## src/rtl/alu_cmd_sequencer.sv

```systemverilog
// Command feeder for the 4-bit signed ALU: buffers {opcode, a, b} in a small FIFO,
// presents the head to the ALU and captures Z with its opcode into a result register.
module alu_cmd_sequencer #(
    parameter int DEPTH = 4,
    parameter int CNT_W = 8
) (
    input  logic                     clk,
    input  logic                     rst,
    input  logic                     flush,
    input  logic                     cmd_valid,
    output logic                     cmd_ready,
    input  logic [2:0]               cmd_opcode,
    input  logic [3:0]               cmd_a,
    input  logic [3:0]               cmd_b,
    output logic [2:0]               alu_opcode,
    output logic [3:0]               alu_a,
    output logic [3:0]               alu_b,
    input  logic [7:0]               alu_z,
    output logic                     res_valid,
    input  logic                     res_ready,
    output logic [7:0]               res_z,
    output logic [2:0]               res_opcode,
    output logic [$clog2(DEPTH):0]   fifo_level,
    output logic [CNT_W-1:0]         op_count
);

    localparam int PW = $clog2(DEPTH);
    localparam int LW = PW + 1;

    logic [2:0]    mem_op [DEPTH];
    logic [3:0]    mem_a  [DEPTH];
    logic [3:0]    mem_b  [DEPTH];
    logic [PW-1:0] wr_ptr;
    logic [PW-1:0] rd_ptr;
    logic [LW-1:0] level;
    logic          full;
    logic          empty;
    logic          push;
    logic          issue;

    assign full  = (level == LW'(DEPTH));
    assign empty = (level == '0);

    // Both handshakes: a transfer happens on the rising edge where valid && ready are
    // both high; ready never depends on valid, and a full FIFO never bypasses to the ALU.
    assign cmd_ready = !full && !rst && !flush;
    assign push      = cmd_valid && cmd_ready;
    assign issue     = !empty && (!res_valid || res_ready) && !rst && !flush;

    assign alu_opcode = empty ? 3'b000 : mem_op[rd_ptr];
    assign alu_a      = empty ? 4'b0000 : mem_a[rd_ptr];
    assign alu_b      = empty ? 4'b0000 : mem_b[rd_ptr];

    assign fifo_level = level;

    // Payload storage needs no reset: entries are only visible through level/rd_ptr.
    always_ff @(posedge clk) begin
        if (push) begin
            mem_op[wr_ptr] <= cmd_opcode;
            mem_a[wr_ptr]  <= cmd_a;
            mem_b[wr_ptr]  <= cmd_b;
        end
    end

    always_ff @(posedge clk) begin
        if (rst) begin
            wr_ptr     <= '0;
            rd_ptr     <= '0;
            level      <= '0;
            res_valid  <= 1'b0;
            res_z      <= 8'h00;
            res_opcode <= 3'b000;
            op_count   <= '0;
        end else if (flush) begin
            wr_ptr     <= '0;
            rd_ptr     <= '0;
            level      <= '0;
            res_valid  <= 1'b0;
            res_z      <= 8'h00;
            res_opcode <= 3'b000;
        end else begin
            if (push) begin
                wr_ptr <= wr_ptr + 1'b1;
            end
            if (issue) begin
                rd_ptr     <= rd_ptr + 1'b1;
                res_z      <= alu_z;
                res_opcode <= alu_opcode;
                res_valid  <= 1'b1;
                op_count   <= op_count + 1'b1;
            end else if (res_valid && res_ready) begin
                res_valid <= 1'b0;
            end
            case ({push, issue})
                2'b10:   level <= level + 1'b1;
                2'b01:   level <= level - 1'b1;
                default: level <= level;
            endcase
        end
    end

endmodule

```

## config.mk

```make
export PLATFORM = asap7
export DESIGN_NAME = alu_cmd_sequencer
export DESIGN_NICKNAME = d
export VERILOG_FILES = /design/src/rtl/alu_cmd_sequencer.sv
export SDC_FILE = /design/constraint.sdc
export NUM_CORES = 1
export LEC_CHECK = 0
export ABC_AREA = 0
export BUFFER_PORTS_ARGS = -buffer_cell BUFx2_ASAP7_75t_R
export CORE_ASPECT_RATIO = 0.75
export CORE_UTILIZATION = 45
export CORNER = TC
export CTS_CLUSTER_SIZE = 25
export DETAILED_ROUTE_END_ITERATION = 10
export HOLD_SLACK_MARGIN = 2.0
export PLACE_DENSITY = 0.69
export SETUP_SLACK_MARGIN = 40.0
export SLEW_MARGIN = 30
export SYNTH_ARGS = -nofsm -noshare
export SYNTH_HDL_FRONTEND = slang
export SYNTH_SLANG_ARGS = --single-unit
```

## constraint.sdc

```tcl
# times in ps, capacitances in fF
create_clock -name clk -period 440 [get_ports clk]
set_input_delay 22 -clock clk [delete_from_list [all_inputs] [get_ports clk]]
set_output_delay 22 -clock clk [all_outputs]
set_load 5 [all_outputs]
```

==> reports/metrics.csv, run 1 <==
stage;metric;value;unit
setup_path;crit_path_top_delay_cell;OA211x2;
pwr;p_seq_share;49.6;%
synth;synth_comb_area_leader;simple AND/OR/NAND/NOR gates;
synth;synth_compound_area_share;20.7;%
finish;syn_to_final_growth;16.0;%
floorplanning;dieArea;161;um^2
pwr;swShare;24.8;%
timing;setup_violations;0;
timing;drv_slew;0;
timing;finalSetupTns;0;ps
clocking;numCtsBuffers;9;
placement;portBuffers;58;
setup_path;worst_setup_path_end_kind;primary output;
setup_path;cp_data_required_time;418;ps
floorplanning;ios;59;
finish;antenna_cells;0;
finish;nNetsFinal;512;
synth;yosys.area.top_type;DFFHQNx1;
finish;final_cell_mix;BUFx2, DFFHQNx1, INVx1;
synth;synth-seq-area-share;41.5;%
grt;grt_max_degree;45;
timing;hold_viol;0;
timing;final.setup_skew;3.73;ps
synth;synth_area_leaders;DFFHQNx1, AO21x1, AND4x1;
setup_path;crit_chain;BUFx3 > INVx1 > OA211x2 > AO21x1 > AND2x2 > BUFx2;
synth;synth_warnings;1;
timing;period_minus_slack;340;ps
synth;synthCells;417;
outcome;status;complete, no violations;
timing;slew_headroom;55.9;%
setup_path;cp-start-kind;flop;
setup_path;reg2regPathDepth;5;
run;maxCapViolCount;0;
setup_path;cp.arrival;318;ps
pwr;p_int;331;uW
pwr;clkPwrFrac;37.1;%
finish;fin_util;54.4;%
floorplanning;die_h;11.2;um
synth;syn_nets;441;
clocking;clock_path_buffers;2;
synth;synth_seq_cells;73;
pwr;switchingPower;110;uW
pwr;ir_worst_vdd;2.05;mV
synth;synth_top_area_share;41.5;%
placement;gp_congestion;0.538;
route;wirelength;1010;um
pwr;power_density;7420;nW/um^2
setup_path;crit_fanout;12;
route;via_per_inst;6.81;
placement;place_area;55.0;um^2
min_path;holdCritPathClass;primary input to flop;
route;first_pass_iters;4;
timing;fmaxAchievable;2940;MHz
min_path;hp-start;cmd_valid;
route;num_vias;3805;
timing;worst-slew-pin-transition;141;ps
setup_path;rr_startpoint;fifo_level[0];
clocking;clkSinkCount;73;
placement;dpl.hpwl;656;um
route;postRouteAntennaNets;0;
pwr;p_comb_share;13.3;%
synth;syn_area_per_cell;0.123;um^2
setup_path;path_class;flop to primary output;
min_path;hold_depth;4;
placement;placed_cells;512;
setup_path;ff2ff_setup_slack;150;ps
synth;synth-adder-area-share;0;%
synth;synthDistinctLibCells;31;
finish;drive_above_1_share;38.5;%
floorplanning;fp-row-count;33;
clocking;cts-root-buf;BUFx4;
finish;final_cells;559;
synth;syn_area;51.3;um^2
synth;synthFlopType;DFFHQNx1;
grt;grt_pass1_wl;1660;um
grt;gr-usage-all-layers;7.95;%
min_path;min_to;fifo_level[2];
route;wl_per_cell;1.81;um
clocking;path_clk_slew;25;ps
clocking;clk-insertion-delay-late;63;ps
pwr;p_leak;57.6;nW
floorplanning;die_x;14.3;um
synth;synth_xor_area_share;1.88;%
grt;grt_overflow_total;0;
timing;rsz0062_at_grt;false;
clocking;cts_resized;0;
synth;synthSimpleGateAreaFrac;23.9;%
clocking;tritoncts;built;
clocking;htree_levels;3;
synth;ys_async_sr_fraction;0;%
setup_path;timing.rr.end;mem_b[1][0];
clocking;cts_setup_buffers;0;
floorplanning;core;109;um^2
route;drtIter0Drc;69;
pwr;fin_total_pwr;441;uW
route;drc;0;
grt;grt_pass1_vias;3654;
floorplanning;start_util;46.9;%
finish;final_area;59.4;um^2
clocking;cts_hold_buf;31;
finish;final_common_cell;BUFx2;
setup_path;slowest_delay;55;ps
timing;final.period_utilization;77.3;%
worst max path at each step:
stage | start | slack [ps] | to | depth (start not counted)
4_1_cts | flop | 98 | alu_opcode[2] | 6
2_1_floorplan | fifo_level[0] | 204 | op_count[6] | 5
3_5_place_dp | fifo_level[0] | 151 | mem_b[1][1] | 5
5_1_grt | flop | 85 | alu_opcode[2] | 6
6_report | flop | 100 | alu_opcode[0] | 6
3_3_place_gp | rst | 154 | fifo_level[1] | 6
metrics by stage:
| stage | setup slack, ps | hold slack [ps] |
|---|---|---|
| floorplan | 204 | 18.9 |
| global placement | 154 | 44.6 |
| detailed placement | 151 | 45.5 |
| CTS | 98.0 | 4.71 |
| global route | 84.9 | 4.52 |
| finish | 99.7 | 6.51 |
flip-flops by register name (all words and copies together), names as in the netlist, named ones only:
signal,count
fifo_level,3
mem_a,16
mem_b,16
mem_op,12
op_count,8
rd_ptr,2
res_opcode,3
res_valid,1
res_z,8
wr_ptr,2
cell type report:
class / count / area (um^2)
clock buffers: 12 / 1.87
clock inverters: 4 / 0.350
fillers: 565 / 49.8
inverters: 72 / 3.16
multi-input cells: 237 / 23.8
flip-flops and latches: 73 / 21.3
well taps: 66 / 1.92
repair buffers: 95 / 7.01
synth_stat cells (4+ instances only):
cell type / n
BUFx6f: 5
BUFx2: 26
DFFHQNx1: 73
AO21x1: 44
AO21x2: 10
AND2x2: 11
OR4x1: 13
NAND2x1: 23
NOR2x1: 7
INVx1: 71
AND4x1: 35
OA211x2: 21
BUFx3: 4
OA21x2: 23
XNOR2x2: 6
OR3x1: 9
AND3x1: 18
power groups by stage:
stage	Sequential [mW]	Clock (mW)	Combinational, mW
after CTS	0.219	0.165	0.0589
after detailed placement	0.227	0	0.0541
after floorplan	0.226	0	0.0445
after global placement	0.227	0	0.0539
final	0.219	0.164	0.0588
after global routing	0.219	0.171	0.0618
layer usage:
metal	track usage [%]	vias to the layer above	wire (um)
M1	-	1557	-
M2	17.4	1980	400
M3	15.5	210	474
M4	2.45	58	79
M5	3.43	0	56
M6	0	0	0
M7	0	-	0
critical path, delay by kind of cell (launching register included):
family                 cells  cell delay (ps)
buffers and inverters      3               95
flip-flops                 1               53
AND/OR/NAND/NOR            1               21
AO/OA/AOI/OAI              2               81
logic make-up after synthesis:
logic type / after synthesis
AOI/OAI and AO/OA: 104
and+or+nand+nor: 127
buffers and inverters: 107
xor gates and xnor gates: 6
DFF: 73
(Power assumes the default switching activity.)
==> run 2: changes to the inputs <==
- PLACE_DENSITY: 0.69 -> 0.71
- clock period: 440 -> 280 ps (I/O delays scaled with it)
==> run 2 against run 1 <==
The flow now finishes with violations (setup timing); global-route usage rose by 0.85 points; die area did not move; non-clock buffer count rose by 37.
==> reports/metrics.csv, run 2 (synthesis gave the netlist of run 1 again) <==
stage;metric;value;unit
outcome;violations;setup timing;
run;maxCapViolCount;0;
pwr;clkPwrFrac;42.9;%
grt;grt.busiest_layer;M2;
setup_path;critPathTopFamily;buffers and inverters;
setup_path;crit_end;alu_b[3];
timing;setup_slack;-15.1;ps
pwr;p_leak;70.0;nW
finish;drive_above_1_share;44.2;%
setup_path;crit_path_top_delay_cell;DFFHQNx1;
finish;nFillCells;550;
pwr;swShare;22.4;%
outcome;status;complete, but fails checks;
timing;fmaxAchievable;3390;MHz
route;first_pass_iters;4;
clocking;clock_path_buffers;2;
grt;use_m3;18.0;%
floorplanning;core;109;um^2
clocking;htree_levels;3;
floorplanning;dieArea;161;um^2
route;drc;0;
setup_path;cp-start-kind;flop;
placement;place_area;56.1;um^2
finish;final_common_cell;BUFx2;
setup_path;cp.arrival;281;ps
finish;reg.largest.list;mem_a (16), mem_b (16), mem_op (12);
setup_path;crit_chain;BUFx10 > BUFx6f > BUFx12f > NAND2x1 > OA211x2 > OA21x2 > BUFx6f;
pwr;power_density;12100;nW/um^2
floorplanning;fp-row-count;33;
setup_path;ff2ff_setup_slack;16;ps
placement;gp_congestion;0.548;
clocking;clkSinkCount;73;
grt;grt_pass1_wl;1820;um
route;via_per_inst;6.83;
setup_path;worst_setup_path_end_kind;primary output;
clocking;numCtsBuffers;9;
timing;period_minus_slack;295;ps
finish;antenna_cells;0;
setup_path;critPathBufInv;4;
route;drtIter0Drc;98;
floorplanning;die_h;11.2;um
clocking;path_clk_slew;25;ps
pwr;p_comb_share;13.5;%
clocking;clk-insertion-delay-late;64;ps
route;num_vias;4073;
setup_path;slowest_delay;60;ps
grt;grt_pass1_vias;3910;
timing;whs;4.20;ps
setup_path;reg2regPathDepth;5;
finish;final_cell_mix;BUFx2, DFFHQNx1, INVx1;
clocking;tritoncts;built;
setup_path;crit_fanout;8;
timing;setup_violations;10;
floorplanning;die_x;14.3;um
route;wirelength;1140;um
setup_path;rr_startpoint;fifo_level[0];
placement;portBuffers;58;
pwr;ir_worst_vdd;4.51;mV
finish;nNetsFinal;549;
timing;rsz0062_at_grt;true;
timing;final.setup_skew;4.06;ps
setup_path;timing.rr.end;res_z[4];
pwr;switchingPower;177;uW
floorplanning;start_util;46.9;%
setup_path;path_class;flop to primary output;
timing;drv_slew;0;
grt;grtUsagem2;19.0;%
pwr;p_seq_share;43.6;%
min_path;holdCritPathClass;primary input to flop;
finish;final_area;65.1;um^2
timing;worst-slew-pin-transition;95.5;ps
finish;syn_to_final_growth;27.0;%
timing;hold_viol;0;
timing;slew_headroom;70.1;%
grt;grt.m4_usage;3.17;%
route;postRouteAntennaNets;0;
grt;grt_max_degree;36;
grt;grt_overflow_total;0;
clocking;cts-root-buf;BUFx4;
route;wl_per_cell;1.92;um
placement;dpl.hpwl;714;um
setup_path;cp_common_cell;BUFx6f;
setup_path;cp_data_required_time;266;ps
timing;final.period_utilization;105;%
setup_path;worstSetupPathDepth;7;
floorplanning;ios;59;
grt;gr-usage-all-layers;8.79;%
pwr;p_int;613;uW
-- run 2: power by group through the flow --
stage,registers (mW),clock network (mW),logic (mW)
floorplan,0.355,0,0.0699
global placement,0.357,0,0.0868
detailed placement,0.357,0,0.0874
CTS,0.344,0.340,0.102
global route,0.345,0.351,0.112
finish,0.344,0.339,0.107
-- run 2: final cells by class --
class	instances	area [um^2]	share of cell area [%]
Sequential cell	73	21.3	32.7
Multi-Input combinational cell	237	24.0	36.9
Tap cell	66	1.92	2.96
Timing Repair Buffer	132	11.6	17.9
Inverter	72	3.18	4.88
Clock buffer	15	2.95	4.53
Clock inverter	1	0.117	0.179
-- run 2: repair_timing --
action | CTS | global route
cloned | 3 | 0
pin swaps | 6 | 4
gates resized for setup | 43 | 2
setup buffers | 9 | 2
setup endpoints to repair | 77 | 82
hold buffers | 35 | 9
endpoints found under the hold margin | 58 | 9
-- run 2: tightest hold or removal path, stage by stage --
cell    delay [ps]
BUFx2           15
BUFx2           17
BUFx2           17
AO21x1          20
-- run 2: per-layer routing --
layer  wire, um  vias to the layer above
M7            0                        -
M6            0                        0
M5           39                        0
M4          108                       49
M3          561                      248
M2          434                     2145
M1            -                     1631
-- run 2: worst min path at each step --
stage,endpoint,from,slack [ps],cells after the start
after global routing,res_z[0],alu_z[0],3,4
after detailed placement,op_count[3],rst,37,2
final,res_z[0],alu_z[0],4,4
after floorplan,op_count[3],rst,11,1
after CTS,res_z[3],alu_z[3],2,4
after global placement,op_count[3],rst,37,2
-- run 2: stage by stage --
step / cells / setup TNS (ps) / total power [mW] / worst slack, ps / utilization, %
finish: 596 / -89.5 / 0.790 / -15.1 / 59.6
global route: 596 / -184 / 0.808 / -23.3 / 59.6
CTS: 585 / -93.1 / 0.787 / -14.8 / 58.8
detailed placement: 522 / 0 / 0.444 / 10.9 / 51.3
global placement: 522 / 0 / 0.444 / 17.5 / 51.3
floorplan: 417 / 0 / 0.425 / 44.4 / -
==> run 3: changes to the inputs <==
- CORE_ASPECT_RATIO: 0.75 -> 2
- SLEW_MARGIN: 30 -> unset
==> run 3 against run 2 <==
The flow still finishes with violations (setup timing); design area up 5.4%; die area up 1.3%; sequential share of layout area fell by 1.6 points; setup slack improved by 6.2 ps; combinational power rose by 7%; first-iteration DRC count decreased by 48%; cell count is 10% higher; via count grew 4.6%; maximum frequency is 2.1% higher; clock skew increased by 0.14 ps; total power down 12%; critical path depth fell by 1; critical path type unchanged.
==> reports/metrics.csv, run 3 (synthesis gave the netlist of run 1 again) <==
stage;metric;value;unit
placement;placed_cells;567;
timing;hold_viol;0;
min_path;hp-start;alu_z[4];
finish;nNetsFinal;567;
finish;reg.largest.list;mem_a (16), mem_b (16), mem_op (12);
timing;setup_slack;-8.93;ps
grt;grt_pass1_wl;1960;um
finish;final_common_cell;BUFx2;
outcome;status;complete, but fails checks;
floorplanning;core;111;um^2
floorplanning;fp-row-count;55;
floorplanning;die_x;9.55;um
floorplanning;dieArea;163;um^2
grt;gr-usage-all-layers;9.67;%
timing;fmaxAchievable;3460;MHz
clocking;clock_path_buffers;2;
floorplanning;die_h;17.1;um
setup_path;path_class;flop to primary output;
grt;grt_pass1_vias;4113;
placement;place_area;57.4;um^2
pwr;ir_worst_vdd;3.08;mV
finish;drive_above_1_share;47.6;%
setup_path;cp.arrival;275;ps
timing;final.period_utilization;103;%
run;maxCapViolCount;0;
setup_path;ff2ff_setup_slack;15;ps
clocking;clk-insertion-delay-late;62;ps
timing;rsz0062_at_grt;true;
timing;final.setup_skew;4.20;ps
pwr;power_density;10100;nW/um^2
timing;whs;4.20;ps
route;wl_per_cell;1.92;um
clocking;tritoncts;built;
clocking;numCtsBuffers;9;
route;num_vias;4262;
setup_path;cp_data_required_time;266;ps
placement;portBuffers;58;
finish;syn_to_final_growth;33.8;%
setup_path;rr_startpoint;fifo_level[1];
grt;grt_max_degree;37;
min_path;holdCritPathClass;primary input to flop;
finish;antenna_cells;0;
setup_path;cp-start-kind;flop;
timing;finalSetupTns;-47.0;ps
clocking;path_clk_slew;23;ps
route;drtIter0Drc;51;
clocking;htree_levels;3;
finish;final_cells;658;
route;wirelength;1260;um
route;via_per_inst;6.48;
clocking;clkSinkCount;73;
route;drc;0;
setup_path;worst_setup_path_end_kind;primary output;
route;first_pass_iters;3;
floorplanning;ios;59;
timing;period_minus_slack;289;ps
placement;dpl.hpwl;771;um
route;postRouteAntennaNets;0;
placement;gp_congestion;0.562;
timing;worst-slew-pin-transition;102;ps
clocking;cts-root-buf;BUFx4;
outcome;violations;setup timing;
floorplanning;start_util;46.0;%
setup_path;crit_fanout;7;
timing;setup_violations;11;
grt;grt_overflow_total;0;
finish;final_cell_mix;BUFx2, DFFHQNx1, INVx1;
timing;drv_slew;0;
finish;final_area;68.6;um^2
pwr;p_leak;75.2;nW
timing;slew_headroom;68.2;%
-- run 3: cell types whose count changed in the layout (fill, tap and decap cells not counted), sizes merged --
cell / change
AND3: +1
BUF: +14
INV: -1
OA211: +1
OR3: +3
-- run 3: routing by layer --
layer / share of wire, % / global-route usage (%) / routed length (um) / up-vias
M4: 8.6 / 2.43 / 109 / 45
M2: 29 / 16.8 / 371 / 2283
M5: 3.1 / 2.91 / 39 / 0
M6: 0 / 0 / 0 / 0
M7: 0 / 0 / 0 / -
M1: - / - / - / 1678
M3: 59 / 23.9 / 741 / 256
-- run 3: cell type report --
class / count / area (um^2)
inverter: 72 / 3.24
timing repair buffer: 145 / 13.8
tap: 110 / 3.21
multi-input combinational: 242 / 25.0
sequential: 73 / 21.3
fill: 588 / 42.9
clock buffer: 16 / 2.01
-- run 3: power by group --
| part | internal, mW | total, mW | switching, mW |
|---|---|---|---|
| clock | 0.131 | 0.237 | 0.105 |
| combinational | 0.0635 | 0.114 | 0.0502 |
| sequential | 0.333 | 0.344 | 0.0109 |
| total | 0.528 | 0.695 | 0.166 |
-- run 3: path summary, 6_finish.rpt --
kind | cells after the start | end
hold reg to reg | 1 | op_count[6]
setup reg to reg | 6 | op_count[2]
hold / removal | 4 | res_z[4]
setup / recovery | 6 | alu_opcode[2]
-- run 3: metrics by stage --
step | utilization, % | power [mW] | setup WS, ps
after detailed placement | 51.5 | 0.445 | 7.60
final | 61.5 | 0.695 | -8.93
after floorplan | - | 0.425 | 44.4
after global routing | 61.5 | 0.710 | -17.7
after CTS | 60.3 | 0.690 | -8.30
after global placement | 51.5 | 0.444 | 14.2
-- run 3: repair_timing --
action	4_1_cts	5_1_grt
pin swaps	32	37
gates resized for setup	71	23
setup endpoints to repair	79	80
setup buffers	19	4
gates cloned	13	2
hold endpoints to repair	51	1
hold buffers	36	1
-- run 3: critical path: stages (launching register included) --
cell and delay (ps):
DFFHQNx1 63, BUFx10 31, NAND2x1 9, OA211x2 35, AO21x1 29, AND2x2 25, BUFx6f 19
